[config.mk]
export PLATFORM = ihp-sg13g2
export DESIGN_NAME = srl_fifo16
export DESIGN_NICKNAME = d
export VERILOG_FILES = /design/src/rtl/srl_fifo_pkg.sv /design/src/rtl/srl_fifo_store.sv /design/src/rtl/srl_fifo16.sv
export SDC_FILE = /design/constraint.sdc
export NUM_CORES = 1
export LEC_CHECK = 0
export ABC_CLOCK_PERIOD_IN_PS = 2100
export BUFFER_PORTS_ARGS = -buffer_cell sg13g2_buf_2
export CAP_MARGIN = 10
export CORE_MARGIN = 24
export CORE_UTILIZATION = 60
export CTS_CLUSTER_DIAMETER = 30
export DETAILED_ROUTE_END_ITERATION = 6
export PLACE_DENSITY = 0.8
export REMOVE_ABC_BUFFERS = 1
export SETUP_SLACK_MARGIN = 0.2
export SYNTH_ARGS = -nofsm -noshare
export SYNTH_HDL_FRONTEND = slang
export SYNTH_SLANG_ARGS = --single-unit
[constraint.sdc]
create_clock -name CLK -period 2.1 [get_ports CLK]
set_input_delay 0.105 -clock CLK [delete_from_list [all_inputs] [get_ports CLK]]
set_output_delay 0.105 -clock CLK [all_outputs]
set_load 0.01 [all_outputs]
[src/rtl/srl_fifo_pkg.sv]
// Shared constants and helpers for the 16-entry shift-register FIFO.
// Optional error flags are enabled with the SRL_FIFO_ERR_EN macro.
package srl_fifo_pkg;

    localparam int SRL_FIFO_DEPTH = 16;
    localparam int SRL_FIFO_PTR_W = 4;
    localparam int SRL_FIFO_CNT_W = 5;
    localparam int SRL_FIFO_HALF  = 8;

    typedef logic [SRL_FIFO_CNT_W-1:0] srl_cnt_t;
    typedef logic [SRL_FIFO_PTR_W-1:0] srl_ptr_t;

    // The oldest word sits at position count-1. For count == 16 the low four
    // bits are 0, so the wrap to 15 is exactly what we want. The value for
    // count == 0 is meaningless and is masked by the caller.
    function automatic srl_ptr_t srl_rd_addr(input srl_cnt_t cnt);
        return cnt[SRL_FIFO_PTR_W-1:0] - srl_ptr_t'(1);
    endfunction

endpackage

[src/rtl/srl_fifo_store.sv]
// 16-deep, WIDTH-wide shift array with enable and a 4-bit addressed read.
// Behaves like one SRL16 per data bit: new data enters at position 0, older
// words move up one place, and the read tap is a plain mux on the array.
// Storage is intentionally not reset so it maps onto SRL primitives.
module srl_fifo_store
    import srl_fifo_pkg::*;
#(
    parameter int WIDTH = 8
) (
    input  logic             CLK,
    input  logic             en_i,
    input  logic [WIDTH-1:0] din_i,
    input  srl_ptr_t         addr_i,
    output logic [WIDTH-1:0] dout_o
);

    logic [WIDTH-1:0] data_q [SRL_FIFO_DEPTH];

    // Shift the whole array by one on an accepted write.
    always_ff @(posedge CLK) begin
        if (en_i) begin
            data_q[0] <= din_i;
            for (int i = 1; i < SRL_FIFO_DEPTH; i++) begin
                data_q[i] <= data_q[i-1];
            end
        end
    end

    assign dout_o = data_q[addr_i];

endmodule

[src/rtl/srl_fifo16.sv]
// 16-entry synchronous FIFO on shift-register storage. Writes shift into the
// store; an occupancy count addresses the oldest word, so reads never move
// data. Flags decode straight from the count register.
// Define SRL_FIFO_ERR_EN to add sticky OVERFLOW/UNDERFLOW outputs.
module srl_fifo16
    import srl_fifo_pkg::*;
#(
    parameter int WIDTH = 8
) (
    input  logic             CLK,
    input  logic             RESET_N,
    input  logic [WIDTH-1:0] DIN,
    input  logic             WRITE,
    input  logic             READ,
    output logic [WIDTH-1:0] DOUT,
    output logic             EMPTY,
    output logic             HALF_FULL,
    output logic             FULL
`ifdef SRL_FIFO_ERR_EN
    ,
    output logic             OVERFLOW,
    output logic             UNDERFLOW
`endif
);

    srl_cnt_t         count_q;
    srl_cnt_t         count_d;
    logic             wr_acc;
    logic             rd_acc;
    logic [WIDTH-1:0] store_dout;

    // Flags come only from the count register, never from the strobes.
    assign EMPTY     = (count_q == '0);
    assign FULL      = (count_q == srl_cnt_t'(SRL_FIFO_DEPTH));
    assign HALF_FULL = (count_q >= srl_cnt_t'(SRL_FIFO_HALF));

    // A write into a full FIFO is dropped even if a read frees a slot in the
    // same cycle; a read from an empty FIFO is dropped even if a write lands.
    assign wr_acc = WRITE && !FULL;
    assign rd_acc = READ && !EMPTY;

    // Simultaneous write and read: shift plus unchanged address keeps order.
    always_comb begin
        count_d = count_q;
        if (wr_acc && !rd_acc) begin
            count_d = count_q + srl_cnt_t'(1);
        end else if (rd_acc && !wr_acc) begin
            count_d = count_q - srl_cnt_t'(1);
        end
    end

    // Occupancy register; reset empties the FIFO immediately.
    always_ff @(posedge CLK or negedge RESET_N) begin
        if (!RESET_N) begin
            count_q <= '0;
        end else begin
            count_q <= count_d;
        end
    end

    srl_fifo_store #(
        .WIDTH (WIDTH)
    ) u_store (
        .CLK    (CLK),
        .en_i   (wr_acc),
        .din_i  (DIN),
        .addr_i (srl_rd_addr(count_q)),
        .dout_o (store_dout)
    );

    // Stale storage contents are hidden while empty.
    assign DOUT = EMPTY ? '0 : store_dout;

`ifdef SRL_FIFO_ERR_EN
    logic overflow_q;
    logic underflow_q;

    // Sticky error flags, cleared only by reset.
    always_ff @(posedge CLK or negedge RESET_N) begin
        if (!RESET_N) begin
            overflow_q  <= 1'b0;
            underflow_q <= 1'b0;
        end else begin
            if (WRITE && !wr_acc) overflow_q  <= 1'b1;
            if (READ && EMPTY)    underflow_q <= 1'b1;
        end
    end

    assign OVERFLOW  = overflow_q;
    assign UNDERFLOW = underflow_q;
`endif

endmodule
==> results of run 1 <==
[worst max-delay path, cell delays in order (launching register included)]
cell and delay (ns):
dfrbpq_1 0.25, buf_2 0.17, inv_2 0.12, buf_2 0.15
a22oi_1 0.10, a221oi_1 0.11, a21oi_1 0.14, o21ai_1 0.09
a21o_1 0.13, buf_2 0.09
[area by class of cell]
| type | count | area, um^2 | area share |
|---|---|---|---|
| Inverter | 9 | 50.80 | 0.003524 |
| Clock inverter | 5 | 27.22 | 0.001888 |
| Clock buffer | 49 | 1504 | 0.1043 |
| Tie cell | 128 | 929.0 | 0.06444 |
| Timing Repair Buffer | 96 | 854.6 | 0.05928 |
| Sequential cell | 133 | 6517 | 0.4521 |
| Multi-Input combinational cell | 327 | 4532 | 0.3144 |
[flip-flops by register name, summed over array words and instances (netlist names)]
| name | count |
|---|---|
| count_q | 5 |
| u_store.data_q | 128 |
[power by group through the flow]
stage	sequential (mW)	clock [mW]	combinational, mW
finish	5.43	3.18	2.85
global route	5.54	3.31	3.12
CTS	5.45	3.20	2.75
detailed placement	5.46	0	2.68
global placement	5.41	0	2.62
floorplan	5.39	0	1.88
[through the flow]
| stage | worst slack (ns) | utilization | cell area, um^2 | TNS (ns) | hold slack (ns) |
|---|---|---|---|---|---|
| 6_report | 0.3002 | 0.7610 | 14420 | 0 | 0.07157 |
| 5_1_grt | 0.1928 | 0.7610 | 14420 | 0 | 0.06210 |
| 4_1_cts | 0.1947 | 0.7548 | 14300 | 0 | 0.04152 |
| 3_5_place_dp | 0.3804 | 0.6657 | 12610 | 0 | 0.2716 |
| 3_3_place_gp | 0.4210 | 0.6657 | 12610 | 0 | 0.2758 |
| 2_1_floorplan | -1.462 | - | 12020 | -186.62 | 0.2006 |
[cells by family (layout without fill, tap and decap cells)]
group	Yosys count	count (layout)	synth area share
xor+xnor	7	7	0.008734
other cells	1	128	0.0006239
buf+inv	48	159	0.05069
compound gates	106	106	0.09135
flops	133	133	0.5601
simple gates	77	77	0.05771
mux	137	137	0.2308
[cell usage in the layout (no fill, tap or decap), drive strengths merged]
| cell | synthesis | routed |
|---|---|---|
| nor3 | 2 | 2 |
| nor2b | 7 | 7 |
| mux4 | 10 | 10 |
| dlygate4sd3 | 0 | 9 |
| and2 | 8 | 8 |
| xnor2 | 7 | 7 |
| a22oi | 15 | 15 |
| or2 | 5 | 5 |
| nand2 | 15 | 15 |
| a21o | 4 | 4 |
| a21oi | 30 | 30 |
| inv | 9 | 14 |
| tiehi | 1 | 128 |
| mux2 | 127 | 127 |
| nor4 | 1 | 1 |
| buf | 39 | 136 |
| a221oi | 11 | 11 |
| nor2 | 21 | 21 |
| nand2b | 15 | 15 |
| dfrbpq | 133 | 133 |
| o21ai | 46 | 46 |
| nand3b | 3 | 3 |
[layer usage]
layer | track usage | part of all wire | up-vias | wire length [um]
Metal3 | 0.1119 | 0.41 | 135 | 8024
Metal2 | 0.1944 | 0.54 | 1995 | 10490
Metal4 | 0.0007480 | 0.046 | 2 | 893
Metal5 | 0 | 0.00010 | - | 2
Metal1 | - | - | 2302 | -
[path summary, 6_finish.rpt]
check | end | start
worst min-delay path | count_q[0] | READ
max in group asynchronous | count_q[0] | RESET_N
worst max-delay path | DOUT[4] | count_q[0]
worst min register to register | u_store.data_q[9][7] | u_store.data_q[8][7]
worst max register to register | u_store.data_q[7][0] | count_q[0]
min in group asynchronous | count_q[1] | RESET_N
[timing repair]
action / in CTS / in global routing
setup endpoints to repair: 8 / 8
gates resized for setup: 5 / 13
setup buffers: 0 / 11
hold endpoints to repair: 13 / 0
pin swaps: 0 / 4
hold buffers: 9 / 0
==> metrics.txt, run 1 <==
initial DRC count 268; failing checks max-fanout violations; final worst path period share 0.8570; Yosys top cell by area dfrbpq_1; post-synthesis average cell area 22.86 um^2; Yosys top cell area share 0.5601; layout net count 756; pins over their fanout limit 1; largest net degree at the start of global routing 17; crit path capture type output port; die width 187.2 um; Post-Synthesis Cell Area 11630 um^2; f_max 0.5556 GHz; most frequent cell after synthesis dfrbpq_1; Seq/Total Area, Yosys 0.5601; DR vias 4434; FF-to-FF setup slack 0.46 ns; Max Cap Viol 0; CP Class reg -> out; layout cell share with drive strength beyond 1 0.1299; endpoints failing hold 0; Initial Util 0.6142; Yosys cell types 28; Core Rows 36; Routed Antenna Nets 0; Die Footprint 35060 um^2; Hold Crit Depth 4; top cells by count, synth dfrbpq_1, mux2_1, o21ai_1, a21oi_1, nor2_1; Critical Path AT 1.69 ns; hpwl dp 13380 um; leading post-synthesis cells by cell area dfrbpq_1, mux2_1, o21ai_1; ys flop type dfrbpq_1; max-slew violations 0; global-route usage over all layers 0.07444; DP Cell Count 673; RSZ-0062 raised after global routing yes; required time at the worst-slack endpoint 2.00 ns; Overflow after GRT 0; Die Ht 187.2 um; Sw Pwr 2.829 mW; Tot Pwr 11.45 mW; Tap Count 0; switching share of power 0.2470; CTS tree built; Final GP Congestion 0.4605; cells on worst reg2reg path 6; Finished Layout Cells 747; Int Pwr 8.625 mW; root buffer cell buf_8; I/O pin cnt 23; wire per inst 25.98 um; Yosys warning total 1; Comb pwr share 0.249; clk slew on worst S/H paths 0.02 ns; Leak 406.3 nW; clock sinks 133; Port Buffer Count 22; Synth-to-Final Area Change 23.91%; DRC Markers 0; pwr dens 794.6 nW/um^2; Setup crit start kind flip-flop; HP Class in -> reg; WL final 19410 um; Seq pwr share 0.474; share of total power in the clock network 0.277; first-pass iteration count of the detailed router 4; Crit Path Max Fanout 8; vias in the first global route 4580; # setup viols final 0; clock latency on the worst-skew pair 0.37 ns; Via density 5.936; Fill cells 720; slew margin rel. 0.8580; area of the core 18940 um^2; H-tree depth 5; peak supply drop 8.611 mV; CTS max path bufs 3; initial antenna violation count 0; outcome finished, violations left; Ant. Diodes 0; first-pass GRT wire length 31100 um; clock skew 0.005318 ns; Yosys reg bits 133; Final min period 1.800 ns; Post-Syn Instances 509; TritonCTS buffer count 49; Worst-Margin Slew 0.3561 ns
(Power assumes the default switching activity.)
==> inputs of run 2 (changes only) <==
==> constraint.sdc (replaced) <==
create_clock -name CLK -period 2.1 [get_ports CLK]
set_input_delay 0 -clock CLK [delete_from_list [all_inputs] [get_ports CLK]]
set_output_delay 0 -clock CLK [all_outputs]
set_load 0.01 [all_outputs]
==> run 2 against run 1 <==
- the flow still finishes with violations (max-fanout violations)
- critical path depth unchanged
- via count up 2.7%
- largest cell class unchanged
- highest routed layer unchanged
- hold slack worse by 0.042 ns
- critical endpoint is now DOUT[0]
- final cell count down 0.80%
- fmax down 0.74%
- largest power group unchanged
- critical path type unchanged
- clock skew up 0.014 ns
==> metrics.txt, run 2 (synthesis results as in run 1) <==
Ant. Diodes 0; Overflow after GRT 0; FF-to-FF Start count_q[0]; Routed Antenna Nets 0; root buffer cell buf_8; Reg with most FFs u_store.data_q; hold_sp WRITE; most frequent cells in the layout dfrbpq_1, tiehi, mux2_1; f_max 0.5515 GHz; FF-to-FF setup slack 0.65 ns; max FFs per register 128; outcome finished, violations left; Die Footprint 35060 um^2; endpoints failing hold 0; reg2reg end u_store.data_q[2][6]; initial antenna violation count 0; final hold slack 0.02976 ns; # setup viols final 0; Initial Util 0.6142; CTS tree built; Port Buffer Count 22; commonest non-fill, non-tap cell in the layout dfrbpq_1; Leak 407.0 nW; area of the core 18940 um^2; slew margin rel. 0.8983; layout cell share with drive strength beyond 1 0.1242; hpwl dp 14230 um; RSZ-0062 raised after global routing yes; vias in the first global route 4711; I/O pin cnt 23; DR vias 4552; max-slew violations 0; TritonCTS buffer count 49; clock sinks 133; clk slew on worst S/H paths 0.02 ns; CTS max path bufs 3; required time at the worst-slack endpoint 2.10 ns; Via density 6.143; first-pass iteration count of the detailed router 5; pins over their fanout limit 1; clock latency on the worst-skew pair 0.38 ns; wire per inst 27.56 um; Final GP Congestion 0.4600; Fill cells 732; initial DRC count 328; Critical Path AT 1.81 ns; WL final 20420 um; die width 187.2 um; Tot Pwr 11.49 mW; crit path capture type output port; Hold Crit Depth 5; biggest regs u_store.data_q (128), count_q (5); Min-Delay Endpoint count_q[0]; Crit Path Max Fanout 8; clock skew 0.01969 ns; fin util 0.7596; Die Ht 187.2 um; failing checks max-fanout violations; Worst-Margin Slew 0.2550 ns; Core Rows 36; Synth-to-Final Area Change 23.67%; layout net count 750; first-pass GRT wire length 32740 um; global-route usage over all layers 0.07942; CP Class reg -> out; HP Class in -> reg; DRC Markers 0; H-tree depth 5; Tap Count 0; Max Cap Viol 0; cells on worst reg2reg path 7; peak supply drop 23.00 mV; pwr dens 798.3 nW/um^2; Final min period 1.813 ns; final worst path period share 0.8635; Setup crit start kind flip-flop; largest net degree at the start of global routing 17
==> run 2: stage by stage <==
step                setup WS, ns  instance area, um^2  cells  TNS [ns]
global route              0.1585                14390    741         0
finish                    0.2867                14390    741         0
CTS                       0.2031                14340    738         0
detailed placement        0.6021                12630    673         0
floorplan                 -1.462                12020    597   -186.62
global placement          0.5847                12630    673         0
==> run 2: area by class of cell <==
type                    count  area (um^2)  area share
inverters                   9        50.80    0.003531
clock buffers              49         1504      0.1045
clock inverters             5        27.22    0.001892
multi-input cells         327         4529      0.3148
flip-flops and latches    133         6516      0.4528
repair buffers             90        832.8     0.05788
tie cells                 128        929.0     0.06456
==> run 2: repair_timing <==
item	CTS	global route
setup buffers	0	3
hold endpoints to repair	16	0
resized for setup	1	9
endpoints found under the setup margin	4	8
hold buffers	11	0
==> run 2: how the worst max path moves through the flow <==
stage,end,from
after CTS,DOUT[4],count_q[1]
final,DOUT[0],count_q[1]
after floorplan,count_q[1],count_q[2]
after global routing,DOUT[0],count_q[1]
after detailed placement,DOUT[3],count_q[2]
after global placement,DOUT[2],count_q[1]
==> run 2: critical path, stage by stage (launching register included) <==
cell,delay [ns]
dfrbpq_1,0.19
buf_1,0.18
buf_2,0.20
buf_1,0.21
and2_1,0.13
a21oi_1,0.04
a221oi_1,0.17
o21ai_1,0.09
a22oi_1,0.10
buf_2,0.13
==> run 2: per-layer routing <==
metal | track usage | vias to the layer above | wire, um
Metal5 | 0 | - | 3
Metal4 | 0.0001247 | 2 | 1020
Metal3 | 0.1177 | 178 | 8507
Metal2 | 0.2102 | 2097 | 10890
Metal1 | - | 2275 | -
==> run 2: power breakdown <==
group          total, mW  switching, mW  internal [mW]
Combinational       2.87           1.42           1.45
Sequential          5.43          0.555           4.88
Clock               3.18          0.923           2.26
==> inputs of run 3 (changes only) <==
Settings changed: BUFFER_PORTS_ARGS -buffer_cell sg13g2_buf_2 to unset, DONT_BUFFER_PORTS set to 1, PLACE_DENSITY 0.8 to 0.79.
==> run 3 against run 2 <==
- the run still ends with max-fanout violations unresolved
- clock skew down 0.011 ns
- critical path type is now reg -> reg
- non-clock buffer count decreased by 22
- power down 1.9%
- largest cell class unchanged
==> metrics.txt, run 3 (synthesis results as in run 1) <==
max-slew violations 0; pwr dens 793.8 nW/um^2; Max Used Layer Metal4; first-pass GRT wire length 30700 um; CTS max path bufs 3; Metal3 wire len 8352 um; Min-Delay Endpoint u_store.data_q[11][6]; most frequent cells in the layout dfrbpq_1, tiehi, mux2_1; CP Class reg -> reg; Leak 416.9 nW; cells on worst reg2reg path 8; Tap Count 0; Final min period 1.807 ns; Routed Antenna Nets 0; peak supply drop 7.838 mV; Core Rows 36; layout net count 728; area of the core 18940 um^2; Ant. Diodes 0; largest net degree at the start of global routing 17; final worst path period share 0.8605; Metal2 WL 10220 um; CTS tree built; clock sinks 133; Worst-Margin Slew 0.3042 ns; max FFs per register 128; layout cell share with drive strength beyond 1 0.09458; H-tree depth 5; global-route usage over all layers 0.07397; Max Cap Viol 0; biggest regs u_store.data_q (128), count_q (5); crit path capture type flip-flop; Comb pwr share 0.238; CP max stage delay 0.39 ns; Synth-to-Final Area Change 22.05%; Via density 5.919; WL final 19140 um; Port Buffer Count 0; FF-to-FF Start count_q[0]; pins over their fanout limit 1; Final GP Congestion 0.4685; Die Ht 187.2 um; Initial Util 0.6142; die width 187.2 um; TritonCTS buffer count 49; critical path cell sequence nor4_2, buf_1, nand3b_1, o21ai_1, dlygate4sd3_1, a21oi_1, dlygate4sd3_1, xnor2_1; root buffer cell buf_8; hpwl dp 13520 um; vias in the first global route 4526; DP Cell Count 650; commonest non-fill, non-tap cell in the layout dfrbpq_1; required time at the worst-slack endpoint 2.33 ns; reg2reg end count_q[0]; wire per inst 26.62 um; switching share of power 0.2472; Finished Layout Cells 719; FF-to-FF setup slack 0.29 ns; first-pass iteration count of the detailed router 4; Sw Pwr 2.786 mW; I/O pin cnt 23; Hold Crit Depth 3; clock skew 0.008272 ns; DRC Markers 0; failing checks max-fanout violations; Int Pwr 8.486 mW; most frequent CP cell dlygate4sd3_1; hold_sp WRITE; initial antenna violation count 0; Overflow after GRT 0; outcome finished, violations left; slew margin rel. 0.8787; fin util 0.7496; clk slew on worst S/H paths 0.02 ns; # setup viols final 0; Die Footprint 35060 um^2; clock latency on the worst-skew pair 0.36 ns; slowest CP cell dlygate4sd3_1; Setup crit start kind flip-flop; Seq pwr share 0.481; Critical Path AT 2.04 ns; initial DRC count 193; routed length on Metal4 566 um; RSZ-0062 raised after global routing no; Crit Path Max Fanout 8; DR vias 4256; f_max 0.5534 GHz; Reg with most FFs u_store.data_q; endpoints failing hold 0; share of total power in the clock network 0.281; HP Class in -> reg
## run 3: changes by cell type in the layout (fill, tap and decap cells not counted), moves of 2 or more
cell and delta:
a21oi_1 -2, a21oi_2 +2, buf_1 +4, buf_2 -28, dlygate4sd3_1 +2
## run 3: routing by layer
metal	track usage	up-vias
Metal1	-	2234
Metal2	0.1848	1911
Metal3	0.1183	111
Metal4	0	0
Metal5	0	-
## run 3: how the worst max path moves through the flow
stage	to	cells past startpoint	from	slack [ns]
floorplan	count_q[1]	6	count_q[2]	-1.46
global placement	DOUT[2]	8	count_q[0]	0.48
detailed placement	u_store.data_q[2][1]	7	count_q[0]	0.49
CTS	DOUT[3]	7	count_q[1]	0.22
global route	DOUT[2]	8	count_q[0]	0.19
finish	count_q[0]	8	count_q[0]	0.29
## run 3: area by class of cell
| class | instances | area [um^2] |
|---|---|---|
| Sequential cell | 133 | 6516 |
| Fill cell | 721 | 4743 |
| Multi-Input combinational cell | 327 | 4540 |
| Clock buffer | 49 | 1504 |
| Tie cell | 128 | 929.0 |
| Timing Repair Buffer | 68 | 631.4 |
| Inverter | 9 | 52.62 |
| Clock inverter | 5 | 27.22 |
## run 3: power groups by stage
stage / logic, mW / registers (mW) / clock network (mW)
2_1_floorplan: 1.88 / 5.39 / 0
3_3_place_gp: 2.52 / 5.41 / 0
3_5_place_dp: 2.56 / 5.45 / 0
4_1_cts: 2.64 / 5.44 / 3.19
5_1_grt: 2.94 / 5.53 / 3.32
6_report: 2.68 / 5.43 / 3.16
## run 3: worst max-delay path: cells and delay by family (launching register included)
family / cells / cell delay (ns)
compound gates: 2 / 0.12
simple gates: 2 / 0.28
xor+xnor: 1 / 0.09
buf+inv: 3 / 0.94
flops: 1 / 0.24
## run 3: stage by stage
step                hold slack, ns  total power [mW]  setup WS, ns  setup TNS [ns]  cell area (um^2)
global route               0.05133             11.79        0.1890               0             14200
floorplan                  0.09557             7.272        -1.462         -186.62             12020
global placement            0.1032             7.922        0.4772               0             12400
detailed placement          0.1047             8.014        0.4859               0             12400
CTS                        0.03310             11.27        0.2152               0             14170
finish                     0.04667             11.27        0.2930               0             14200
## run 3: repair_timing
action                     in CTS  in global routing
setup endpoints to repair       8                  8
hold endpoints to repair       18                  0
gates resized for setup         5                  9
hold buffers                   13                  0
setup buffers                   2                  0
pin swaps                       3                  0
